Note: the PDK is modified. The flow below ran on ASAP7 with modified .lib files, in which the cells' delays, pin capacitances and power were randomly rescaled. The results are therefore not those of the original ASAP7. The other PDK files (.lef, .gds, wire RC) are unchanged.

File: config.mk
export PLATFORM = asap7
export DESIGN_NAME = gpio_hub
export DESIGN_NICKNAME = d
export VERILOG_FILES = /design/src/rtl/gpio_hub.sv
export SDC_FILE = /design/constraint.sdc
export NUM_CORES = 1
export LEC_CHECK = 0
export ABC_AREA = 1
export BUFFER_PORTS_ARGS = -buffer_cell BUFx4_ASAP7_75t_R
export CORE_MARGIN = 3
export CORE_UTILIZATION = 62
export CORNER = WC
export CTS_BUF_LIST = BUFx4_ASAP7_75t_R BUFx8_ASAP7_75t_R
export DETAILED_ROUTE_END_ITERATION = 10
export PLACE_DENSITY_LB_ADDON = 0.2
export SLEW_MARGIN = 20
export SYNTH_ARGS = -nofsm -noshare
export SYNTH_HDL_FRONTEND = slang
export SYNTH_SLANG_ARGS = --single-unit
export WC_NLDM_LIB_FILES = /design/modified/asap7sc7p5t_AO_RVT_SS_nldm_211120.lib /design/modified/asap7sc7p5t_INVBUF_RVT_SS_nldm_220122.lib /design/modified/asap7sc7p5t_OA_RVT_SS_nldm_211120.lib /design/modified/asap7sc7p5t_SIMPLE_RVT_SS_nldm_211120.lib /design/modified/asap7sc7p5t_SEQ_RVT_SS_nldm_220123.lib
File: constraint.sdc
# times in ps, capacitances in fF
create_clock -name clk -period 610 [get_ports clk]
set_clock_uncertainty 10 [all_clocks]
set_input_delay 91.5 -clock clk [delete_from_list [all_inputs] [get_ports clk]]
set_output_delay 91.5 -clock clk [all_outputs]
set_load 10 [all_outputs]
File: src/rtl/gpio_hub.sv
// Wishbone-slave GPIO: atomic set/clear/toggle outputs, synchronised and debounced
// inputs with masked rising/falling edge capture ORed into a level interrupt.
module gpio_hub #(
   parameter int unsigned         WIDTH     = 32,
   parameter int unsigned         GPO_BITS  = 16,
   parameter int unsigned         GPI_BITS  = 4,
   parameter int unsigned         BASE      = 24,
   parameter int unsigned         TICK_BITS = 16,
   parameter logic [GPO_BITS-1:0] GPO_INIT  = '0
) (
   input  logic                clk,
   input  logic                rst_n,
   input  logic [14:0]         adr_i,
   input  logic [WIDTH-1:0]    dat_i,
   output logic [WIDTH-1:0]    dat_o,
   input  logic                we_i,
   input  logic                stb_i,
   output logic                ack_o,
   output logic [GPO_BITS-1:0] gp_o,
   input  logic [GPI_BITS-1:0] gp_i,
   output logic                irq_o
);

   typedef enum logic [2:0] {
      R_GPO  = 3'd0,
      R_SET  = 3'd1,
      R_CLR  = 3'd2,
      R_TGL  = 3'd3,
      R_GPI  = 3'd4,
      R_PEND = 3'd5,
      R_REN  = 3'd6,
      R_FEN  = 3'd7
   } reg_e;

   localparam logic [11:0] WIN = 12'(BASE >> 3);

   logic                 sel, acc, wr;
   reg_e                 idx;
   logic [GPO_BITS-1:0]  gpo, wd_o;
   logic [GPI_BITS-1:0]  wd_i, rise_en, fall_en, pend, w1c, rise, fall;
   logic [GPI_BITS-1:0]  sync1, sync2, samp, deb, deb_q, agree;
   logic [TICK_BITS-1:0] cnt;
   logic                 tick;
   logic [WIDTH-1:0]     rdata;
   logic                 unused_dat;

   assign sel  = (adr_i[14:3] == WIN);
   assign acc  = stb_i & sel & ~ack_o;
   assign wr   = acc & we_i;
   assign idx  = reg_e'(adr_i[2:0]);
   assign wd_o = dat_i[GPO_BITS-1:0];
   assign wd_i = dat_i[GPI_BITS-1:0];
   assign gp_o = gpo;
   assign unused_dat = ^dat_i;

   always_comb begin
      rdata = '0;
      case (idx)
         R_GPO, R_SET, R_CLR, R_TGL: rdata[GPO_BITS-1:0] = gpo;
         R_GPI:  rdata[GPI_BITS-1:0] = deb;
         R_PEND: rdata[GPI_BITS-1:0] = pend;
         R_REN:  rdata[GPI_BITS-1:0] = rise_en;
         R_FEN:  rdata[GPI_BITS-1:0] = fall_en;
      endcase
   end

   always_ff @(posedge clk or negedge rst_n) begin
      if (!rst_n) begin
         ack_o   <= 1'b0;
         dat_o   <= '0;
         gpo     <= GPO_INIT;
         rise_en <= '0;
         fall_en <= '0;
      end else begin
         ack_o <= acc;
         if (acc && !we_i)
            dat_o <= rdata;
         if (wr) begin
            case (idx)
               R_GPO:  gpo     <= wd_o;
               R_SET:  gpo     <= gpo | wd_o;
               R_CLR:  gpo     <= gpo & ~wd_o;
               R_TGL:  gpo     <= gpo ^ wd_o;
               R_REN:  rise_en <= wd_i;
               R_FEN:  fall_en <= wd_i;
               default: ;
            endcase
         end
      end
   end

   // deb only follows bits whose sample matched on two consecutive ticks
   assign tick  = &cnt;
   assign agree = ~(samp ^ sync2);

   always_ff @(posedge clk or negedge rst_n) begin
      if (!rst_n) begin
         sync1 <= '0;
         sync2 <= '0;
         samp  <= '0;
         deb   <= '0;
         deb_q <= '0;
         cnt   <= '0;
      end else begin
         sync1 <= gp_i;
         sync2 <= sync1;
         cnt   <= cnt + TICK_BITS'(1);
         deb_q <= deb;
         if (tick) begin
            samp <= sync2;
            deb  <= (deb & ~agree) | (samp & agree);
         end
      end
   end

   // a new edge outranks a simultaneous write-1-to-clear
   assign w1c  = (wr && idx == R_PEND) ? wd_i : '0;
   assign rise = deb & ~deb_q & rise_en;
   assign fall = ~deb & deb_q & fall_en;

   always_ff @(posedge clk or negedge rst_n) begin
      if (!rst_n) begin
         pend  <= '0;
         irq_o <= 1'b0;
      end else begin
         pend  <= (pend & ~w1c) | rise | fall;
         irq_o <= |pend;
      end
   end

endmodule

File: asap7_excerpts/config.mk
# Excerpt of asap7/config.mk
# The design's config.mk overrides what is set with ?=.
export DONT_USE_CELLS          = *x1p*_ASAP7* *xp*_ASAP7*
export DONT_USE_CELLS          += SDF* ICG*
export PLACE_DENSITY ?= 0.60
export MIN_ROUTING_LAYER       ?= M2
export MIN_CLK_ROUTING_LAYER   ?= M4
export MAX_ROUTING_LAYER       ?= M7
File: asap7_excerpts/tech.lef
# Excerpt of asap7/lef/asap7_tech_1x_201209.lef
LAYER M1
  TYPE ROUTING ;
  DIRECTION VERTICAL ;
  PITCH 0.036 ;
  WIDTH 0.018 ;
END M1
LAYER M2
  TYPE ROUTING ;
  DIRECTION HORIZONTAL ;
  WIDTH 0.018 ;
  PITCH 0.045 0.036 ;
END M2
LAYER M3
  TYPE ROUTING ;
  DIRECTION VERTICAL ;
  PITCH 0.036 ;
  WIDTH 0.018 ;
END M3
LAYER M4
  TYPE ROUTING ;
  DIRECTION HORIZONTAL ;
  PITCH 0.048 ;
  WIDTH 0.024 ;
END M4
LAYER M5
  TYPE ROUTING ;
  DIRECTION VERTICAL ;
  PITCH 0.048 ;
  WIDTH 0.024 ;
END M5
LAYER M6
  TYPE ROUTING ;
  DIRECTION HORIZONTAL ;
  PITCH 0.064 ;
  WIDTH 0.032 ;
END M6
LAYER M7
  TYPE ROUTING ;
  DIRECTION VERTICAL ;
  PITCH 0.064 ;
  WIDTH 0.032 ;
  TYPE ROUTING ;
  DIRECTION VERTICAL ;
END M7
# Excerpt of asap7/lef/asap7sc7p5t_28_R_1x_220121a.lef
SITE asap7sc7p5t
  CLASS CORE ;
  SIZE 0.054 BY 0.270 ;
END asap7sc7p5t
File: asap7_excerpts/setRC.tcl
# Excerpt of asap7/setRC.tcl
# kohm/um and fF/um, for estimates until the routed wires are extracted.
set_layer_rc -layer M2 -resistance 4.62311E-02 -capacitance 1.84542E-01
set_layer_rc -layer M3 -resistance 3.63251E-02 -capacitance 1.53955E-01
set_layer_rc -layer M4 -resistance 2.03083E-02 -capacitance 1.89434E-01
set_layer_rc -layer M5 -resistance 1.93005E-02 -capacitance 1.71593E-01
set_layer_rc -layer M6 -resistance 1.18619E-02 -capacitance 1.76146E-01
set_layer_rc -layer M7 -resistance 1.25311E-02 -capacitance 1.47030E-01
set_wire_rc -signal -resistance 3.23151E-02 -capacitance 1.73323E-01
set_wire_rc -clock -resistance 5.13971E-02 -capacitance 1.44549E-01
File: asap7_excerpts/modified/cells.lib
/* modified .lib (not the original values) */
/* An excerpt, not the whole library; the values are the modified ones that the flow read. Cells:
   for some kinds of gate, the type with the most total area after synthesis of the first run. It
   also covers part of the worst setup path after layout of the first run. Delay tables are given
   for some arcs of that path, cut to the rows and columns near its slews and loads. Of an arc's
   conditions, only those that set its delay on the path are kept. The other tables are samples, cut
   to their first index points. Units and nominal conditions, the same in each file, are given once.
   Other cells, attributes and tables are omitted. */
/* /design/modified/asap7sc7p5t_AO_RVT_SS_nldm_211120.lib (modified) */
library (asap7sc7p5t_AO_RVT_SS_nldm_211120) {
  delay_model : table_lookup;
  capacitive_load_unit (1,ff);
  leakage_power_unit : "1pW";
  time_unit : "1ps";
  voltage_unit : "1V";
  input_threshold_pct_fall : 50;
  input_threshold_pct_rise : 50;
  nom_voltage : 0.63;
  output_threshold_pct_fall : 50;
  output_threshold_pct_rise : 50;
  slew_lower_threshold_pct_fall : 10;
  slew_lower_threshold_pct_rise : 10;
  slew_upper_threshold_pct_fall : 90;
  slew_upper_threshold_pct_rise : 90;
  lu_table_template (delay_template_7x7_x1) {
    variable_1 : input_net_transition;
    variable_2 : total_output_net_capacitance;
  }
  cell (AO21x1_ASAP7_75t_R) {
    area : 0.08748;
    leakage_power () {
      value : 2521;
    }
    pin (Y) {
      direction : output;
      function : "(A1 * A2) + (B)";
      timing () {
        related_pin : "A1";
        timing_sense : positive_unate;
        timing_type : combinational;
        cell_rise (delay_template_7x7_x1) {
          index_1 ("5, 10");
          index_2 ("0.72, 1.44, 2.88");
          values ( \
            "29.9271, 36.2954, 48.0282", \
            "31.4586, 37.8306, 49.5618" \
          );
        }
      }
    }
    pin (A1) {
      direction : input;
      capacitance : 0.792339;
    }
    pin (A2) {
      direction : input;
      capacitance : 0.813508;
    }
    pin (B) {
      direction : input;
      capacitance : 0.814877;
    }
  }
}
/* /design/modified/asap7sc7p5t_INVBUF_RVT_SS_nldm_220122.lib (modified) */
library (asap7sc7p5t_INVBUF_RVT_SS_nldm_211120) {
  lu_table_template (delay_template_7x7_x1) {
    variable_1 : input_net_transition;
    variable_2 : total_output_net_capacitance;
  }
  power_lut_template (power_template_7x7_x1) {
    variable_1 : input_transition_time;
    variable_2 : total_output_net_capacitance;
  }
  cell (BUFx2_ASAP7_75t_R) {
    area : 0.0729;
    leakage_power () {
      value : 4658.17;
    }
    pin (Y) {
      direction : output;
      function : "A";
    }
    pin (A) {
      direction : input;
      capacitance : 0.7091;
    }
  }
  cell (BUFx6f_ASAP7_75t_R) {
    area : 0.1458;
    pin (Y) {
      direction : output;
      function : "A";
      timing () {
        related_pin : "A";
        timing_sense : positive_unate;
        timing_type : combinational;
        cell_rise (delay_template_7x7_x1) {
          index_1 ("80, 160, 320");
          index_2 ("11.52, 23.04, 46.08, 92.16");
          values ( \
            "49.0534, 60.9051, 84.1723, 130.317", \
            "61.7165, 73.6058, 96.8251, 142.934", \
            "79.0148, 91.0494, 114.081, 160.13" \
          );
        }
      }
    }
    pin (A) {
      direction : input;
      capacitance : 1.56694;
    }
  }
  cell (INVx1_ASAP7_75t_R) {
    area : 0.04374;
    leakage_power () {
      value : 1258.74;
    }
    pin (Y) {
      direction : output;
      function : "!A";
      timing () {
        related_pin : "A";
        timing_sense : negative_unate;
        timing_type : combinational;
        cell_rise (delay_template_7x7_x1) {
          index_1 ("5, 10");
          index_2 ("0.72, 1.44");
          values ( \
            "6.55778, 9.65138", \
            "7.72563, 10.8406" \
          );
        }
      }
      internal_power () {
        related_pin : "A";
        rise_power (power_template_7x7_x1) {
          index_1 ("5, 10, 20");
          index_2 ("0.72, 1.44");
          values ( \
            "0.0814966, 0.0827547", \
            "0.079167, 0.0809602", \
            "0.0764975, 0.0777373" \
          );
        }
      }
    }
    pin (A) {
      direction : input;
      capacitance : 0.659793;
    }
  }
}
/* /design/modified/asap7sc7p5t_OA_RVT_SS_nldm_211120.lib (modified) */
library (asap7sc7p5t_OA_RVT_SS_nldm_211120) {
  lu_table_template (delay_template_7x7_x1) {
    variable_1 : input_net_transition;
    variable_2 : total_output_net_capacitance;
  }
  power_lut_template (power_template_7x7_x1) {
    variable_1 : input_transition_time;
    variable_2 : total_output_net_capacitance;
  }
  cell (OAI21x1_ASAP7_75t_R) {
    area : 0.11664;
    leakage_power () {
      value : 3016.55;
    }
    pin (Y) {
      direction : output;
      function : "(!A1 * !A2) + (!B)";
      timing () {
        related_pin : "B";
        timing_sense : negative_unate;
        timing_type : combinational;
        when : "(!A1 * A2)";
        cell_rise (delay_template_7x7_x1) {
          index_1 ("20, 40, 80, 160");
          index_2 ("0.72, 1.44, 2.88");
          values ( \
            "12.4707, 15.2936, 19.8634", \
            "16.4617, 20.4043, 26.5074", \
            "21.4009, 26.9866, 35.6688", \
            "28.0055, 35.5083, 47.3603" \
          );
        }
      }
      internal_power () {
        related_pin : "B";
        when : "(!A1 * A2)";
        rise_power (power_template_7x7_x1) {
          index_1 ("5, 10, 20");
          index_2 ("0.72, 1.44");
          values ( \
            "0.184822, 0.187135", \
            "0.181537, 0.183845", \
            "0.177107, 0.180215" \
          );
        }
      }
    }
    pin (A1) {
      direction : input;
      capacitance : 1.2853;
    }
    pin (A2) {
      direction : input;
      capacitance : 1.09296;
    }
    pin (B) {
      direction : input;
      capacitance : 1.45945;
    }
  }
}
/* /design/modified/asap7sc7p5t_SIMPLE_RVT_SS_nldm_211120.lib (modified) */
library (asap7sc7p5t_SIMPLE_RVT_SS_nldm_211120) {
  lu_table_template (delay_template_7x7_x1) {
    variable_1 : input_net_transition;
    variable_2 : total_output_net_capacitance;
  }
  cell (AND3x1_ASAP7_75t_R) {
    area : 0.08748;
    leakage_power () {
      value : 2442.64;
    }
    pin (Y) {
      direction : output;
      function : "(A * B * C)";
    }
    pin (A) {
      direction : input;
      capacitance : 0.757162;
    }
    pin (B) {
      direction : input;
      capacitance : 0.705364;
    }
    pin (C) {
      direction : input;
      capacitance : 0.704273;
    }
  }
  cell (AND3x2_ASAP7_75t_R) {
    area : 0.10206;
    pin (Y) {
      direction : output;
      function : "(A * B * C)";
      timing () {
        related_pin : "C";
        timing_sense : positive_unate;
        timing_type : combinational;
        cell_fall (delay_template_7x7_x1) {
          index_1 ("40, 80, 160");
          index_2 ("1.44, 2.88");
          values ( \
            "37.5072, 41.848", \
            "48.0536, 52.596", \
            "61.5932, 66.7489" \
          );
        }
      }
    }
    pin (A) {
      direction : input;
      capacitance : 0.756334;
    }
    pin (B) {
      direction : input;
      capacitance : 0.703085;
    }
    pin (C) {
      direction : input;
      capacitance : 0.748266;
    }
  }
  cell (NAND2x1_ASAP7_75t_R) {
    area : 0.08748;
    leakage_power () {
      value : 1478.86;
    }
    pin (Y) {
      direction : output;
      function : "(!A) + (!B)";
    }
    pin (A) {
      direction : input;
      capacitance : 1.05438;
    }
    pin (B) {
      direction : input;
      capacitance : 1.05387;
    }
  }
  cell (NAND2x2_ASAP7_75t_R) {
    area : 0.1458;
    pin (Y) {
      direction : output;
      function : "(!A) + (!B)";
      timing () {
        related_pin : "B";
        timing_sense : negative_unate;
        timing_type : combinational;
        cell_rise (delay_template_7x7_x1) {
          index_1 ("40, 80");
          index_2 ("5.76, 11.52, 23.04");
          values ( \
            "46.9869, 69.1032, 113.097", \
            "62.8871, 86.9592, 130.755" \
          );
        }
      }
    }
    pin (A) {
      direction : input;
      capacitance : 2.04199;
    }
    pin (B) {
      direction : input;
      capacitance : 2.17848;
    }
  }
  cell (NOR2x1_ASAP7_75t_R) {
    area : 0.08748;
    leakage_power () {
      value : 2772.69;
    }
    pin (Y) {
      direction : output;
      function : "(!A * !B)";
    }
    pin (A) {
      direction : input;
      capacitance : 1.17526;
    }
    pin (B) {
      direction : input;
      capacitance : 1.19457;
    }
  }
  cell (NOR3x2_ASAP7_75t_R) {
    area : 0.2916;
    pin (Y) {
      direction : output;
      function : "(!A * !B * !C)";
      timing () {
        related_pin : "A";
        timing_sense : negative_unate;
        timing_type : combinational;
        cell_fall (delay_template_7x7_x1) {
          index_1 ("40, 80");
          index_2 ("5.76, 11.52, 23.04, 46.08");
          values ( \
            "29.189, 40.8984, 63.5137, 108.716", \
            "39.6437, 53.1277, 75.6849, 121.311" \
          );
        }
      }
    }
    pin (A) {
      direction : input;
      capacitance : 3.1293;
    }
    pin (B) {
      direction : input;
      capacitance : 3.04599;
    }
    pin (C) {
      direction : input;
      capacitance : 2.80026;
    }
  }
  cell (OR3x1_ASAP7_75t_R) {
    area : 0.08748;
    leakage_power () {
      value : 1790.59;
    }
    pin (Y) {
      direction : output;
      function : "(A) + (B) + (C)";
      timing () {
        related_pin : "A";
        timing_sense : positive_unate;
        timing_type : combinational;
        cell_rise (delay_template_7x7_x1) {
          index_1 ("5, 10");
          index_2 ("0.72, 1.44");
          values ( \
            "15.0156, 18.8196", \
            "16.3769, 20.1996" \
          );
        }
      }
    }
    pin (A) {
      direction : input;
      capacitance : 0.82926;
    }
    pin (B) {
      direction : input;
      capacitance : 0.771464;
    }
    pin (C) {
      direction : input;
      capacitance : 0.77225;
    }
  }
  cell (TIEHIx1_ASAP7_75t_R) {
    area : 0.04374;
    leakage_power () {
      value : 3.11472;
    }
    pin (H) {
      direction : output;
      function : "1";
    }
  }
  cell (XOR2x2_ASAP7_75t_R) {
    area : 0.16038;
    leakage_power () {
      value : 4871.46;
    }
    pin (Y) {
      direction : output;
      function : "(A * !B) + (!A * B)";
      timing () {
        related_pin : "A";
        timing_sense : positive_unate;
        timing_type : combinational;
        when : "!B";
        cell_rise (delay_template_7x7_x1) {
          index_1 ("5, 10, 20");
          index_2 ("1.44, 2.88, 5.76");
          values ( \
            "25.2693, 29.94, 37.9875", \
            "26.3836, 31.0442, 39.086", \
            "28.303, 32.9635, 40.9924" \
          );
        }
      }
    }
    pin (A) {
      direction : input;
      capacitance : 0.965871;
    }
    pin (B) {
      direction : input;
      capacitance : 1.02732;
    }
  }
}
/* /design/modified/asap7sc7p5t_SEQ_RVT_SS_nldm_220123.lib (modified) */
library (asap7sc7p5t_SEQ_RVT_SS_nldm_220123) {
  lu_table_template (delay_template_7x7) {
    variable_1 : input_net_transition;
    variable_2 : total_output_net_capacitance;
  }
  power_lut_template (passive_power_template_7x1) {
    variable_1 : input_transition_time;
  }
  cell (DFFASRHQNx1_ASAP7_75t_R) {
    area : 0.37908;
    leakage_power () {
      value : 7848.6;
    }
    pin (QN) {
      direction : output;
      function : "IQN";
      timing () {
        related_pin : "CLK";
        timing_sense : non_unate;
        timing_type : rising_edge;
        cell_fall (delay_template_7x7) {
          index_1 ("20, 40, 80, 160");
          index_2 ("1.44, 2.88, 5.76");
          values ( \
            "99.9912, 114.905, 136.477", \
            "107.241, 122.164, 143.722", \
            "118.845, 133.77, 155.35", \
            "135.294, 150.213, 171.796" \
          );
        }
      }
    }
    pin (CLK) {
      direction : input;
      capacitance : 0.564177;
      internal_power () {
        when : "(!D * !RESETN * !SETN * !QN)";
        rise_power (passive_power_template_7x1) {
          index_1 ("5, 10");
          values ( \
            "0.180428, 0.179092" \
          );
        }
      }
    }
    pin (D) {
      direction : input;
      capacitance : 0.686154;
    }
    pin (RESETN) {
      direction : input;
      capacitance : 0.915233;
    }
    pin (SETN) {
      direction : input;
      capacitance : 1.33433;
    }
    ff (IQN,IQNN) {
      clear : "!SETN";
      clocked_on : "CLK";
      next_state : "!D";
      preset : "!RESETN";
    }
  }
}
The following results are with the modified .lib, not the original.
## Cells and area after synthesis of the first run, for the excerpt's cell types

Instances and area:

| library cell | count | area (um2) |
|---|---|---|
| DFFASRHQNx1 | 82 | 31.085 |
| OAI21x1 | 39 | 4.549 |
| INVx1 | 101 | 4.418 |
| NOR2x1 | 50 | 4.374 |
| NAND2x1 | 39 | 3.412 |
| AND3x1 | 24 | 2.100 |
| BUFx2 | 22 | 1.604 |
| AO21x1 | 17 | 1.487 |
| OR3x1 | 17 | 1.487 |
| XOR2x2 | 8 | 1.283 |
| BUFx6f | 3 | 0.437 |
| NAND2x2 | 2 | 0.292 |
| NOR3x2 | 1 | 0.292 |
| AND3x2 | 1 | 0.102 |
| TIEHIx1 | 1 | 0.044 |
| types not in the excerpt (18) | 79 | 8.354 |
| total | 486 | 65.318 |

## Cell delays on the worst setup path of the routed design of the first run

With extracted wires. A load is pins plus wire; the timer also models wire resistance, so a delay can differ from the table's value at that load.

| launch | value |
|---|---|
| kind | register to register |
| clock arrival at the launching flip-flop | 94.1 ps |

Arcs:

| library cell | timing arc | transitions | input wire delay (ps) | slew at the input (ps) | fanout | load (fF) | arc delay (ps) | arrival at the output (ps) |
|---|---|---|---|---|---|---|---|---|
| DFFASRHQNx1 | CLK->QN | rise->fall | 0.0 | 44.1 | 2 | 1.53 | 109.4 | 203.5 |
| AND3x2 | C->Y | fall->fall | 0.1 | 47.9 | 1 | 2.03 | 41.3 | 244.9 |
| NAND2x2 | A->Y | fall->rise | 0.2 | 17.1 | 2 | 4.10 | 33.1 | 278.1 |
| NOR3x2 | A->Y | rise->fall | 0.4 | 47.5 | 14 | 14.56 | 46.3 | 324.8 |
| NAND2x2 | B->Y | fall->rise | 3.1 | 78.3 | 7 | 9.62 | 77.7 | 405.6 |
| BUFx6f | A->Y | rise->rise | 1.4 | 105.3 | 26 | 34.22 | 68.0 | 475.0 |
| NAND2x1 | B->Y | rise->fall | 16.7 | 103.7 | 1 | 1.49 | 38.6 | 530.3 |
| OAI21x1 | B->Y | fall->rise | 0.1 | 45.6 | 1 | 0.87 | 18.0 | 548.5 |

| end of the path | value |
|---|---|
| data arrival time | 548.5 ps |
| required time | 659.1 ps |
| path slack | 110.5 ps |

The following results are with the modified .lib, not the original.
==> flow_summary.toml, run 1 <==
[outcome]
status = "finished clean"

[timing]
max_slew_margin = 0.337
finalHoldViolations = 0
period_minus_slack_ps = 499
worstMarginPinSlew_ps = 212
fin_ws_ps = 111
finalSetupTns_ps = 0
rsz0062_at_grt = "false"
finalMaxSlewViolations = 0
max_freq_ghz = 2.00
setup_violations = 0
fin_crit_sh = 0.819

[setup_path]
r2r_slack_ps = 111
r2r_end = "gp_o[14]"
endpoint_kind = "flip-flop"
worst_r2r_path_depth = 7
critPathKind = "reg -> reg"
crit_end = "gp_o[14]"
cp-startpoint = "ack_o"
cp.required_ps = 659
crit_arrival_ps = 549
setup.worst_path.start_class = "flip-flop"
r2r_start = "ack_o"
worstPathMaxFanout = 26

[floorplanning]
initial_core_util = 0.641
pin_count = 105
die_y_um = 16.3
core_area_um2 = 102
die_x_um = 16.3
row_count = 37
dieArea_um2 = 265

[synth]
synth_top_area_cell = "DFFASRHQNx1"
synth_area_um2 = 65.3
ys_top_cells_by_area = "DFFASRHQNx1 48%, OAI21x1 7.0%, INVx1 6.8%"
synthArstFlopShare = 1.00
synthCells = 486
synth_cell_types = 33
yosysWarningCount = 1
yosysMostFrequentCell = "INVx1"
yosysTopAreaCellShare = 0.476
synthFlopType = "DFFASRHQNx1"
ys_ff_latch = 82
synthTopCellsByCount = "101 x INVx1, 82 x DFFASRHQNx1, 50 x NOR2x1"
avgSynthCellArea_um2 = 0.134
seq_area_frac_synth = 0.476

[placed_design]
dp_slack_ps = 103
gp_congestion = 0.521
io_buffer_count = 72
dp_hpwl_mm = 1.06

[drt]
wire_per_inst_um = 1.88
drtAntennaViolNets = 0
drtIter0Drc = 75
remaining_drc_errors = 0
vias = 4490
finalWirelength_mm = 1.36
first_pass_iters = 3
viasPerCell = 6.19

[worst_hold_path]
min_path_type = "in -> async"

[final_layout]
num-fill-cells = 520
finish.utilization = 0.782
antenna_cells = 0
register_area_um2 = 31.1
nNetsFinal = 701
area_growth_pct = 22.0
drive_above_1_share = 0.261
multiInputGateArea_um2 = 27.0

[job]
max-cap-violations = 0

[cts]
clockBufferDepth = 2
clk_pin_slew_ps = 46
cts_tree = "done"
cts-root-buf = "BUFx4"
cts_buffers = 9
clock_sinks = 82
clkLatencyLatePin_ps = 96
ctsHtreeMaxLevel = 3

[grt]
grt_use_total = 0.0624
grt_max_degree = 56
grt_pass1_vias = 4340
grt-ovfl-total = 0
grt_pass1_wl_mm = 2.13

[pwr]
leakagePower_nw = 1730
vdd_drop_max_mv = 1.21
power_density_mw_per_mm2 = 2360
report.power.total_uw = 188
[metal layers]
metal / share of wire / GRT usage / routed length [um] / vias up
M5: 0.083 / 0.0349 / 113 / 0
M1: - / - / - / 1723
M4: 0.11 / 0.0217 / 144 / 65
M2: 0.34 / 0.128 / 461 / 2418
M7: 0 / 0 / 0 / -
M3: 0.47 / 0.121 / 643 / 284
M6: 0 / 0 / 0 / 0
[where the power goes]
part           leakage (nW)  switching [mW]  internal [mW]
clock network          58.7          0.0590         0.0249
registers               373        0.000503         0.0718
logic                  1300          0.0217        0.00844
[critical path, cell delays in order, from the launching register on]
cell and delay [ps]:
DFFASRHQNx1 109, AND3x2 41, NAND2x2 33, NOR3x2 46
NAND2x2 78, BUFx6f 68, NAND2x1 39, OAI21x1 18
[cell type report]
class / instances / area share
flip-flops and latches: 82 / 0.390
well taps: 74 / 0.0271
clock buffers: 9 / 0.0115
clock inverters: 7 / 0.0145
inverters: 105 / 0.0584
multi-input cells: 269 / 0.339
tie cells: 98 / 0.0538
repair buffers: 81 / 0.106
[cells by family (layout without fill, tap and decap cells)]
| logic type | after synthesis | count (layout) | share of synthesized area |
|---|---|---|---|
| compound gates | 105 | 105 | 0.171 |
| simple gates | 154 | 154 | 0.219 |
| xor+xnor | 10 | 10 | 0.0246 |
| flops | 82 | 82 | 0.476 |
| other cells | 2 | 98 | 0.00134 |
| buf+inv | 133 | 202 | 0.109 |
[timing repair]
item / 4_1_cts / 5_1_grt
hold buffers: 4 / 1
setup buffers: 0 / 0
endpoints found under the hold margin: 4 / 15
endpoints found under the setup margin: 0 / 0
resized for setup: 0 / 0
[state kept, by name, summed over array words and instances (netlist names)]
| register | flops |
|---|---|
| cnt | 16 |
| irq_o | 1 |
| pend | 4 |
| gp_o | 16 |
| sync2 | 4 |
| deb | 4 |
| rise_en | 4 |
| dat_o | 16 |
| ack_o | 1 |
| sync1 | 4 |
| samp | 4 |
| fall_en | 4 |
| deb_q | 4 |
[placed cells by master, fill, tap and decap left out, drive strengths merged, types with 2 or more instances in the layout]
master	instances
NOR2	51
XNOR2	2
OR2	3
OR4	9
INV	110
AND3	25
DFFASRHQN	82
OA21	38
NAND2	41
CKINVDC	2
XOR2	8
AND2	2
AND4	2
BUF	90
OR3	17
OAI21	39
TIELO	16
TIEHI	82
NOR3	4
AO21	25
[worst min path at each step]
stage                         from        to  cells after the start
final                        rst_n   gp_o[1]                      2
after detailed placement  sync1[3]  sync2[3]                      1
after floorplan              rst_n     ack_o                      0
after global routing         rst_n   gp_o[1]                      2
after CTS                  gp_i[1]  sync1[1]                      2
after global placement    sync1[1]  sync2[1]                      1
[per-stage QoR]
step                cells  area (um2)  hold slack [ps]
CTS                   722        79.2             8.18
floorplan             582        69.5             51.8
detailed placement    702        76.8             57.4
global route          725        79.7            0.783
finish                725        79.7             5.33
global placement      702        76.8             56.8
Note: power is estimated with default switching activity, not from simulation.
==> run 2, diff against run 1 <==
--- a/config.mk
+++ b/config.mk
@@ -8,7 +8,7 @@
 export ABC_AREA = 1
 export BUFFER_PORTS_ARGS = -buffer_cell BUFx4_ASAP7_75t_R
 export CORE_MARGIN = 3
-export CORE_UTILIZATION = 62
+export CORE_UTILIZATION = 57
 export CORNER = WC
 export CTS_BUF_LIST = BUFx4_ASAP7_75t_R BUFx8_ASAP7_75t_R
 export DETAILED_ROUTE_END_ITERATION = 10
==> constraint.sdc (replaced) <==
# times in ps, capacitances in fF
create_clock -name clk -period 510 [get_ports clk]
set_clock_uncertainty 10 [all_clocks]
set_input_delay 76.5 -clock clk [delete_from_list [all_inputs] [get_ports clk]]
set_output_delay 76.5 -clock clk [all_outputs]
set_load 10 [all_outputs]
The following results are with the modified .lib, not the original.
==> flow_summary.toml, run 2 (synthesized netlist as in run 1, its figures left out) <==
[grt]
grt-ovfl-total = 0
grt_max_degree = 54
grt_pass1_wl_mm = 2.17
grt_use_total = 0.0590
grt_pass1_vias = 4243

[final_layout]
area_growth_pct = 22.3
final_area_um2 = 79.9
register_area_um2 = 31.1
drive_above_1_share = 0.271
final_common_cell = "INVx1"
nNetsFinal = 709
finish.utilization = 0.732
multiInputGateArea_um2 = 27.0
num-fill-cells = 614
layout_common_cells = "101 x INVx1, 82 x DFFASRHQNx1, 82 x TIEHIx1"
fin_cells = 734
antenna_cells = 0

[pwr]
p_clk_frac = 0.444
leakagePower_nw = 1760
power_frac_comb = 0.167
internal-power_uw = 129
report.power.total_uw = 223
power_density_mw_per_mm2 = 2800
switching_share = 0.416
p_seq_frac = 0.389
p_switching_uw = 92.9
vdd_drop_max_mv = 1.50

[placed_design]
place_inst = 709
dp_hpwl_mm = 1.06
gp_congestion = 0.536
io_buffer_count = 72
place_area_um2 = 77.3
dp_slack_ps = 67.6

[drt]
vias = 4528
viasPerCell = 6.17
drtAntennaViolNets = 0
remaining_drc_errors = 0
wl_m2_um = 497
drtIter0Drc = 117
first_pass_iters = 4
m3_length_um = 646
m4WireLength_um = 172
wire_per_inst_um = 1.86
finalWirelength_mm = 1.37

[timing]
max_freq_ghz = 2.28
max_slew_margin = 0.403
finalHoldViolations = 0
setup_violations = 0
rsz0062_at_grt = "false"
finalMaxSlewViolations = 0
worstMarginPinSlew_ps = 191
fin_ws_ps = 72.1
finalSetupTns_ps = 0
fin_crit_sh = 0.859
holdWs_ps = 13.9
period_minus_slack_ps = 438

[floorplanning]
die_x_um = 16.7
pin_count = 105
core_area_um2 = 109
die_y_um = 16.7
initial_core_util = 0.598
row_count = 38
dieArea_um2 = 279

[setup_path]
endpoint_kind = "flip-flop"
worst_r2r_path_depth = 7
r2r_start = "cnt[0]"
crit_end = "samp[1]"
cp.required_ps = 565
cp-startpoint = "cnt[0]"
worstPathMaxFanout = 6
r2r_slack_ps = 72
crit_arrival_ps = 493
critPathKind = "reg -> reg"
setup.worst_path.start_class = "flip-flop"
r2r_end = "samp[1]"

[cts]
postCtsSetupBuffers = 0
clkLatencyLatePin_ps = 94
cts_buffers = 9
clockBufferDepth = 2
cts_tree = "done"
clock_sinks = 82
clk_pin_slew_ps = 43
cts-root-buf = "BUFx4"
cts_resized = 0
ctsHtreeMaxLevel = 3

[outcome]
status = "finished clean"

[worst_hold_path]
min_from = "dat_i[14]"
min_path_type = "in -> reg"

[job]
max-cap-violations = 0
-- run 2: layout make-up --
class / instances / share of cell area
tie: 98 / 0.0536
clock inverter: 5 / 0.00930
timing repair buffer: 89 / 0.110
clock buffer: 10 / 0.0137
tap: 76 / 0.0277
multi-input combinational: 269 / 0.338
sequential: 82 / 0.389
inverter: 105 / 0.0582
-- run 2: timing repair --
action,CTS,global route
setup endpoints to repair,0,0
hold endpoints to repair,33,2
hold buffers,9,1
-- run 2: worst min path at each step --
| stage | endpoint | cells past startpoint |
|---|---|---|
| after floorplan | ack_o | 0 |
| after global placement | sync2[2] | 1 |
| after detailed placement | sync2[0] | 1 |
| after CTS | irq_o | 2 |
| after global routing | gp_o[14] | 3 |
| final | gp_o[14] | 3 |
-- run 2: metal layers --
metal / up-vias / global-route usage / share of wire
M6: 0 / 0 / 0
M4: 58 / 0.0291 / 0.13
M2: 2462 / 0.129 / 0.36
M5: 0 / 0.0172 / 0.036
M1: 1738 / - / -
M7: - / 0 / 0
M3: 270 / 0.113 / 0.47
-- run 2: power by group through the flow --
stage	clock, mW	combinational, mW	sequential, mW
5_1_grt	0.105	0.0390	0.0870
3_5_place_dp	0	0.0358	0.0898
3_3_place_gp	0	0.0355	0.0898
4_1_cts	0.0999	0.0368	0.0870
2_1_floorplan	0	0.0253	0.0898
6_report	0.0992	0.0372	0.0869
-- run 2: worst max-delay path, cell delays in order (launching register included) --
cell and delay (ps):
DFFASRHQNx1 137, NOR3x1 38, INVx1 18, OR4x1 65, OR4x2 80, NOR2x1 30
NOR2x1 19, INVx1 10
==> run 3, diff against run 2 <==
--- a/config.mk
+++ b/config.mk
@@ -12,7 +12,7 @@
 export CORNER = WC
 export CTS_BUF_LIST = BUFx4_ASAP7_75t_R BUFx8_ASAP7_75t_R
 export DETAILED_ROUTE_END_ITERATION = 10
-export PLACE_DENSITY_LB_ADDON = 0.2
+export PLACE_DENSITY = 0.85
 export SLEW_MARGIN = 20
 export SYNTH_ARGS = -nofsm -noshare
 export SYNTH_HDL_FRONTEND = slang
The following results are with the modified .lib, not the original.
==> flow_summary.toml, run 3 (synthesized netlist as in run 1, its figures left out) <==
[final_layout]
area_growth_pct = 22.2
antenna_cells = 0
layout_common_cells = "102 x INVx1, 82 x DFFASRHQNx1, 82 x TIEHIx1"
drive_above_1_share = 0.269
nNetsFinal = 708
final_common_cell = "INVx1"
num-fill-cells = 575

[job]
max-cap-violations = 0

[cts]
clk_pin_slew_ps = 42
cts-root-buf = "BUFx4"
clkLatencyLatePin_ps = 94
clock_sinks = 82
cts_tree = "done"
clockBufferDepth = 2
ctsHtreeMaxLevel = 3
cts_resized = 0
cts_buffers = 9

[worst_hold_path]
min_from = "dat_i[14]"
min_path_type = "in -> reg"

[grt]
grt_use_total = 0.0596
grt_pass1_vias = 4260
grt_pass1_wl_mm = 2.18
grt-ovfl-total = 0
grt_max_degree = 51

[drt]
remaining_drc_errors = 0
viasPerCell = 6.18
drtAntennaViolNets = 0
wire_per_inst_um = 1.85
vias = 4534
drtIter0Drc = 122
finalWirelength_mm = 1.36
first_pass_iters = 4

[setup_path]
critPathKind = "reg -> reg"
critPathMaxStageDelay_ps = 136
worstPathMaxFanout = 6
cpLargestDelayFamily = "simple AND/OR/NAND/NOR gates"
cp.required_ps = 564
r2r_start = "cnt[0]"
endpoint_kind = "flip-flop"
worst_path_max_delay_cell = "DFFASRHQNx1"
path_cells = "NOR3x1 -> INVx1 -> OR4x1 -> OR4x2 -> NOR2x1 -> NOR2x1 -> INVx1"
setup.worst_path.start_class = "flip-flop"
cp-startpoint = "cnt[0]"
crit_arrival_ps = 494
critPathBufInv = 2

[timing]
period_minus_slack_ps = 440
rsz0062_at_grt = "false"
worstMarginPinSlew_ps = 211
fin_crit_sh = 0.863
finalSetupTns_ps = 0
setup_violations = 0
holdWs_ps = 16.1
max_freq_ghz = 2.27
finalMaxSlewViolations = 0
max_slew_margin = 0.340
finalHoldViolations = 0

[pwr]
vdd_drop_max_mv = 2.16
power_density_mw_per_mm2 = 2790
leakagePower_nw = 1750

[floorplanning]
core_area_um2 = 109
row_count = 38
pin_count = 105
dieArea_um2 = 279
die_y_um = 16.7
initial_core_util = 0.598
die_x_um = 16.7

[placed_design]
dp_hpwl_mm = 1.08
io_buffer_count = 72
gp_congestion = 0.562

[outcome]
status = "finished clean"
==> run 3: final cells by class <==
type                       count  area, um2  area share
tie                           98       4.29      0.0537
clock buffer                  10       1.09      0.0137
timing repair buffer          88       8.70       0.109
tap                           76       2.22      0.0278
sequential                    82       31.1       0.389
inverter                     105       4.65      0.0583
clock inverter                 6      0.787     0.00986
multi-input combinational    269       27.0       0.338
==> run 3: worst register-to-register path: stages, from the launching register on <==
cell         delay (ps)
DFFASRHQNx1         136
NOR3x1               39
INVx1                19
OR4x1                65
OR4x2                79
NOR2x1               31
NOR2x1               21
INVx1                11
==> run 3: metal layers <==
layer  up-vias  track usage  routed length (um)
M1        1737            -                   -
M2        2446        0.124                 484
M3         289        0.120                 663
M4          62       0.0241                 146
M5           0       0.0219                  63
M6           0            0                   0
M7           -            0                   0
==> run 3: timing repair <==
action	CTS	global route
setup buffers	0	0
hold endpoints to repair	4	3
hold buffers	8	1
==> run 3: final timing paths <==
check	endpoint	slack, ps	cells after the start
worst min-delay path	gp_o[14]	16	3
worst min register to register	sync2[2]	49	1
max in group asynchronous	deb[1]	295	3
worst max register to register	samp[1]	70	7
worst max-delay path	samp[1]	70	7
min in group asynchronous	dat_o[0]	19	2
==> run 3: through the flow <==
stage | setup WS, ps | utilization | instances | instance area (um2) | total power [mW]
2_1_floorplan | 103 | - | 582 | 69.5 | 0.115
3_3_place_gp | 70.1 | 0.708 | 709 | 77.3 | 0.125
3_5_place_dp | 65.4 | 0.708 | 709 | 77.3 | 0.126
4_1_cts | 71.6 | 0.731 | 733 | 79.8 | 0.224
5_1_grt | 59.9 | 0.731 | 734 | 79.8 | 0.231
6_report | 69.8 | 0.731 | 734 | 79.8 | 0.223
==> run 3: power by group <==
part,switching [mW],internal (mW),total [mW]
clock network,0.0661,0.0329,0.0990
logic,0.0259,0.00990,0.0371
registers,0.000592,0.0860,0.0869
total,0.0926,0.129,0.223
